## src/rtl/tanh_inverse_search_4bit_pkg.sv

```systemverilog
// Shared types and helpers for the 4-bit tanh inverse search.
package tanh_inv_pkg;

    localparam int unsigned W          = 4;
    localparam int unsigned SWEEP_LAST = (1 << W) - 1;

    typedef logic [W-1:0] code_t;

    typedef enum logic [1:0] {
        IDLE,
        SWEEP,
        DONE
    } state_t;

    function automatic code_t abs_diff(input code_t a, input code_t b);
        return (a > b) ? code_t'(a - b) : code_t'(b - a);
    endfunction

endpackage

```

## src/rtl/tanh_inverse_search_4bit_if.sv

```systemverilog
// Target-in / result-out handshake bundle for the tanh inverse search.
interface tanh_inv_if;
    import tanh_inv_pkg::*;

    logic  in_valid;
    logic  in_ready;
    code_t in_y;
    logic  out_valid;
    logic  out_ready;
    code_t out_x;
    code_t out_y;
    code_t out_err;
    logic  out_hit;

    modport master (
        output in_valid, in_y, out_ready,
        input  in_ready, out_valid, out_x, out_y, out_err, out_hit
    );

    modport slave (
        input  in_valid, in_y, out_ready,
        output in_ready, out_valid, out_x, out_y, out_err, out_hit
    );

endinterface

```

## src/rtl/tanh_approx_fwd_4bit.sv

```systemverilog
// Combinational 4-bit approximate tanh f(x); range is {0,3,4,11,12}.
module tanh_approx_fwd_4bit
    import tanh_inv_pkg::*;
(
    input  code_t x,
    output code_t y
);

    assign y = {x[1], ~x[0] & (x[1] | (x[3] & x[2])), x[0], x[0]};

endmodule

```

## src/rtl/tanh_inverse_search_4bit.sv

```systemverilog
// Sweeps X = 0..15 through f and returns the smallest X with f(X) closest to Y.
// Define TANH_INV_EARLY_EXIT_EN to stop the sweep at the first exact match.
module tanh_inverse_search_4bit
    import tanh_inv_pkg::*;
#(
    parameter int unsigned W = 4
) (
    input  logic       clk,
    input  logic       rst,
    tanh_inv_if.slave  bus
);

    if (W != 4) begin : g_bad_width
        $error("tanh_inverse_search_4bit: W must be 4");
    end

    state_t state_q, state_d;
    code_t  cand_q, cand_d;
    code_t  best_x_q, best_x_d;
    code_t  best_err_q, best_err_d;
    code_t  y_q, y_d;

    code_t  f_cand;
    code_t  f_best;
    code_t  err_c;
    logic   done;

    tanh_approx_fwd_4bit u_fwd_cand (
        .x (cand_q),
        .y (f_cand)
    );

    tanh_approx_fwd_4bit u_fwd_best (
        .x (best_x_q),
        .y (f_best)
    );

    assign err_c = abs_diff(f_cand, y_q);

    always_ff @(posedge clk) begin
        if (rst) begin
            state_q    <= IDLE;
            cand_q     <= '0;
            best_x_q   <= '0;
            best_err_q <= '0;
            y_q        <= '0;
        end else begin
            state_q    <= state_d;
            cand_q     <= cand_d;
            best_x_q   <= best_x_d;
            best_err_q <= best_err_d;
            y_q        <= y_d;
        end
    end

    always_comb begin
        state_d    = state_q;
        cand_d     = cand_q;
        best_x_d   = best_x_q;
        best_err_d = best_err_q;
        y_d        = y_q;
        unique case (state_q)
            IDLE: begin
                if (bus.in_valid) begin
                    y_d        = bus.in_y;
                    cand_d     = '0;
                    best_x_d   = '0;
                    best_err_d = '1;
                    state_d    = SWEEP;
                end
            end
            SWEEP: begin
                // Strict compare keeps the smallest X on ties.
                if (err_c < best_err_q) begin
                    best_x_d   = cand_q;
                    best_err_d = err_c;
                end
                if (cand_q == code_t'(SWEEP_LAST)) begin
                    state_d = DONE;
                end else begin
                    cand_d = code_t'(cand_q + 1'b1);
                end
`ifdef TANH_INV_EARLY_EXIT_EN
                if (err_c == '0) begin
                    state_d = DONE;
                end
`endif
            end
            DONE: begin
                if (bus.out_ready) begin
                    state_d = IDLE;
                end
            end
            default: state_d = IDLE;
        endcase
    end

    assign done          = (state_q == DONE);
    assign bus.in_ready  = (state_q == IDLE);
    assign bus.out_valid = done;
    assign bus.out_x     = done ? best_x_q : '0;
    assign bus.out_y     = done ? f_best : '0;
    assign bus.out_err   = done ? best_err_q : '0;
    assign bus.out_hit   = done && (best_err_q == '0);

endmodule

```

## src/flat_wrapper.sv

```systemverilog
// flat-port wrapper written by rule: the top's interface ports become plain ports
module tanh_inverse_search_4bit_flat import tanh_inv_pkg::*;
#(
    parameter int unsigned W = 4
)
  (clk, rst, bus_in_valid, bus_in_y, bus_out_ready, bus_in_ready, bus_out_valid, bus_out_x, bus_out_y, bus_out_err, bus_out_hit);
  tanh_inv_if bus_i ();
  input  logic clk;
  input  logic rst;
  input wire logic [$bits(bus_i.in_valid)-1:0] bus_in_valid;
  input wire logic [$bits(bus_i.in_y)-1:0] bus_in_y;
  input wire logic [$bits(bus_i.out_ready)-1:0] bus_out_ready;
  output wire logic [$bits(bus_i.in_ready)-1:0] bus_in_ready;
  output wire logic [$bits(bus_i.out_valid)-1:0] bus_out_valid;
  output wire logic [$bits(bus_i.out_x)-1:0] bus_out_x;
  output wire logic [$bits(bus_i.out_y)-1:0] bus_out_y;
  output wire logic [$bits(bus_i.out_err)-1:0] bus_out_err;
  output wire logic [$bits(bus_i.out_hit)-1:0] bus_out_hit;
  assign bus_i.in_valid = bus_in_valid;
  assign bus_i.in_y = bus_in_y;
  assign bus_i.out_ready = bus_out_ready;
  assign bus_in_ready = bus_i.in_ready;
  assign bus_out_valid = bus_i.out_valid;
  assign bus_out_x = bus_i.out_x;
  assign bus_out_y = bus_i.out_y;
  assign bus_out_err = bus_i.out_err;
  assign bus_out_hit = bus_i.out_hit;
  tanh_inverse_search_4bit #(.W(W)) u_core (.clk(clk), .rst(rst), .bus(bus_i));
endmodule
```

## config.mk

```make
export PLATFORM = ihp-sg13g2
export DESIGN_NAME = tanh_inverse_search_4bit_flat
export DESIGN_NICKNAME = d
export VERILOG_FILES = /design/src/rtl/tanh_inverse_search_4bit_pkg.sv /design/src/rtl/tanh_inverse_search_4bit_if.sv /design/src/rtl/tanh_approx_fwd_4bit.sv /design/src/rtl/tanh_inverse_search_4bit.sv /design/src/flat_wrapper.sv
export SDC_FILE = /design/constraint.sdc
export NUM_CORES = 1
export LEC_CHECK = 0
export BUFFER_PORTS_ARGS = -buffer_cell sg13g2_buf_1
export CAP_MARGIN = 30
export CORE_MARGIN = 25
export CORE_UTILIZATION = 30
export DETAILED_ROUTE_END_ITERATION = 16
export GPL_ROUTABILITY_DRIVEN = 0
export SLEW_MARGIN = 20
export SYNTH_ARGS = -nofsm -noshare
export SYNTH_HDL_FRONTEND = slang
export SYNTH_SLANG_ARGS = --single-unit
```

## constraint.sdc

```tcl
create_clock -name clk -period 4.5 [get_ports clk]
set_input_delay 0.675 -clock clk [delete_from_list [all_inputs] [get_ports clk]]
set_output_delay 0.675 -clock clk [all_outputs]
set_load 0.005 [all_outputs]
```

==> impl_metrics.json <==
{
  "status": "finished, final reports clean",
  "yosys_warnings": 1,
  "switching_share_pct": 25.1,
  "cts_hold_buf": 0,
  "wl_metal2_mm": 3.38,
  "vias_per_cell": 6.06,
  "finalSetupViolCount": 0,
  "reg2reg_depth": 9,
  "rr_startpoint": "u_core.cand_q[0]$_SDFFE_PP0P_",
  "cp_max_fo": 8,
  "hp-class": "reg2reg",
  "register_area_um2": 882,
  "setup_tns_ps": 0,
  "syn_area_per_cell_um2": 12.8,
  "vias": 1594,
  "ios": 23,
  "die_w_um": 147,
  "synth_top_cell_area_share_pct": 31.1,
  "dr.pass1.iters": 4,
  "wirelength_mm": 5.95,
  "ir_drop_mv": 1.04,
  "drt_iter0_drc": 74,
  "design.core.area_um2": 9120,
  "cts_resized": 0,
  "r2r_setup_slack_ps": 2680,
  "wl_per_cell_um": 22.6,
  "start_kind": "flip-flop",
  "port_buffers": 22,
  "grt_usage_pct": 3.85,
  "taps": 0,
  "dp.final_hpwl_mm": 4.78,
  "grt_pass1_wl_mm": 9.45,
  "initial_utilization_pct": 31.1,
  "cts_setup_buffers": 0,
  "post-route-period-util_pct": 40.4,
  "synth_flop_cell": "dfrbpq_1",
  "grt_pass1_vias": 1530,
  "seq_power_share_pct": 60.5,
  "clockRootBuffer": "buf_4",
  "hold_violations": 0,
  "cts_buffers": 5,
  "grt-ovfl-total": 0,
  "clk_latency_ps": 190,
  "end_kind": "flip-flop",
  "internal_power_uw": 300,
  "stdcell_count": 263,
  "fill_cells": 637,
  "antenna_cells": 0,
  "clock_power_share_pct": 20.5,
  "synth-seq-area-share_pct": 31.1,
  "finalClockSkew_ps": 2.42,
  "crit_type": "reg2reg",
  "synth_cell_types": 29,
  "chipHeight_um": 147,
  "min_period_ps": 1820,
  "syn-cell-area_um2": 2840,
  "p_leak_uw": 0.378,
  "placed_cells": 256,
  "clk_pin_slew_ps": 40,
  "comb_power_share_pct": 19.0,
  "route.detailed.drc": 0,
  "routed-wl-metal3_mm": 2.44,
  "reg2reg_to": "u_core.best_err_q[2]$_SDFFE_PP0P_",
  "metal4_length_um": 121,
  "powerDensity_nw_per_um2": 130,
  "drive_above_1_share_pct": 3.04,
  "cap_violations": 0,
  "drv_fanout": 0,
  "htree_levels": 2,
  "highest_layer": "Metal4",
  "cp_data_required_time_ps": 4550,
  "min-delay-start": "u_core.state_q[1]$_SDFFE_PP0P_",
  "min_to": "u_core.state_q[0]$_SDFFE_PP0P_",
  "multi_input_area_um2": 1690,
  "tightestPinTransition_ps": 380,
  "dieArea_um2": 21700,
  "antenna_found_initial": 0,
  "ys_ff_latch": 18,
  "synth_top_cell_by_area": "dfrbpq_1",
  "max_freq_mhz": 550,
  "rsz0062_at_grt": "false",
  "synthTopCellsByArea": "dfrbpq_1 31%, nand2_1 6.1%, nand4_1 6.1%",
  "drv_slew": 0,
  "antenna_left": 0,
  "cts_tree": "done",
  "clkSinkCount": 18,
  "switchingPower_uw": 101,
  "synthesis.instances": 221,
  "cp.arrival_ps": 1870,
  "area_delta_synth_final_pct": 9.08,
  "slew_headroom_pct": 84.9,
  "grt_start_max_net_pins": 9,
  "fin_nets": 271,
  "clockBufferDepth": 2,
  "std_cell_rows": 25,
  "whs_path_depth": 1
}
==> power groups by stage <==
stage	clock (µW)	sequential, µW	combinational, µW
2_1_floorplan	0	241	67.4
3_3_place_gp	0	245	73.1
3_5_place_dp	0	245	74.6
4_1_cts	84.8	243	75.3
5_1_grt	92.2	244	85.6
6_report	82.4	242	76.0
==> area by class of cell <==
| type | count | share of cell area, % |
|---|---|---|
| multi-input cells | 175 | 54.6 |
| clock buffers | 5 | 2.34 |
| tie cells | 18 | 4.22 |
| repair buffers | 36 | 8.44 |
| flip-flops and latches | 18 | 28.5 |
| clock inverters | 2 | 0.352 |
| inverters | 9 | 1.58 |
==> through the flow <==
stage / setup WS [ps] / total power [µW] / hold WS (ps) / utilization [%] / area, µm²
finish: 2680 / 401 / 335 / 34.0 / 3100
global route: 2460 / 422 / 359 / 34.0 / 3100
CTS: 2700 / 403 / 338 / 34.0 / 3100
detailed placement: 2710 / 320 / 323 / 33.0 / 3010
global placement: 2770 / 318 / 318 / 33.0 / 3010
floorplan: 3000 / 308 / 284 / - / 2960
==> worst max-delay path by stage <==
stage | start | to | slack, ps | cells after the start
floorplan | bus_in_valid | u_core.best_err_q[1]$_SDFFE_PP0P_ | 3000 | 7
global placement | bus_in_valid | u_core.best_x_q[2]$_SDFFE_PP0P_ | 2770 | 7
detailed placement | bus_in_valid | u_core.best_x_q[1]$_SDFFE_PP0P_ | 2710 | 7
CTS | u_core.cand_q[0]$_SDFFE_PP0P_ | u_core.best_err_q[0]$_SDFFE_PP0P_ | 2700 | 9
global route | u_core.cand_q[0]$_SDFFE_PP0P_ | u_core.best_err_q[0]$_SDFFE_PP0P_ | 2460 | 9
finish | u_core.cand_q[0]$_SDFFE_PP0P_ | u_core.best_err_q[2]$_SDFFE_PP0P_ | 2680 | 9
==> layer usage <==
layer	global-route usage, %	vias to the layer above
Metal1	-	859
Metal2	10.3	712
Metal3	5.65	23
Metal4	0	0
Metal5	0	-
==> synth_stat cells, types with 9 or more instances <==
cell type	n
nor3_1	9
dfrbpq_1	18
nand2_1	24
a21oi_1	14
nand3_1	11
nor2_1	21
o21ai_1	16
and2_1	16
nand4_1	16
inv_1	9
buf_1	10
==> state kept, by name (all words and copies together) (netlist names) <==
| name | flops |
|---|---|
| u_core.y_q | 4 |
| u_core.state_q | 2 |
| u_core.best_err_q | 4 |
| u_core.cand_q | 4 |
| u_core.best_x_q | 4 |
==> cells in the final DEF, fill, tap and decap left out, drive strengths merged, types with 6 or more instances in the layout <==
cell type / count
nand4: 16
o21ai: 16
buf: 41
nor3: 9
and2: 16
nor4: 7
nand3: 11
a21oi: 14
a221oi: 6
or2: 6
tiehi: 18
nor2: 21
dfrbpq: 18
nand2: 25
inv: 11
nand2b: 6
==> critical path, cell delays in order, from the launching register on <==
cell and delay, ps:
dfrbpq_1 270, buf_1 170, nor2_1 80, a221oi_1 310
a21oi_1 100, a21o_1 140, a22oi_1 180, buf_1 200
nand3_1 100, a221oi_1 130
==> cells by family after synthesis <==
kind of cell,after synthesis,share of synthesized area [%]
AND/OR/NAND/NOR,127,41.1
other,1,0.256
buffers and inverters,27,9.14
multiplexers,2,1.28
XOR/XNOR,4,2.05
AO/OA/AOI/OAI,42,15.2
flip-flops,18,31.1
Power figures use the tool's default switching activity.
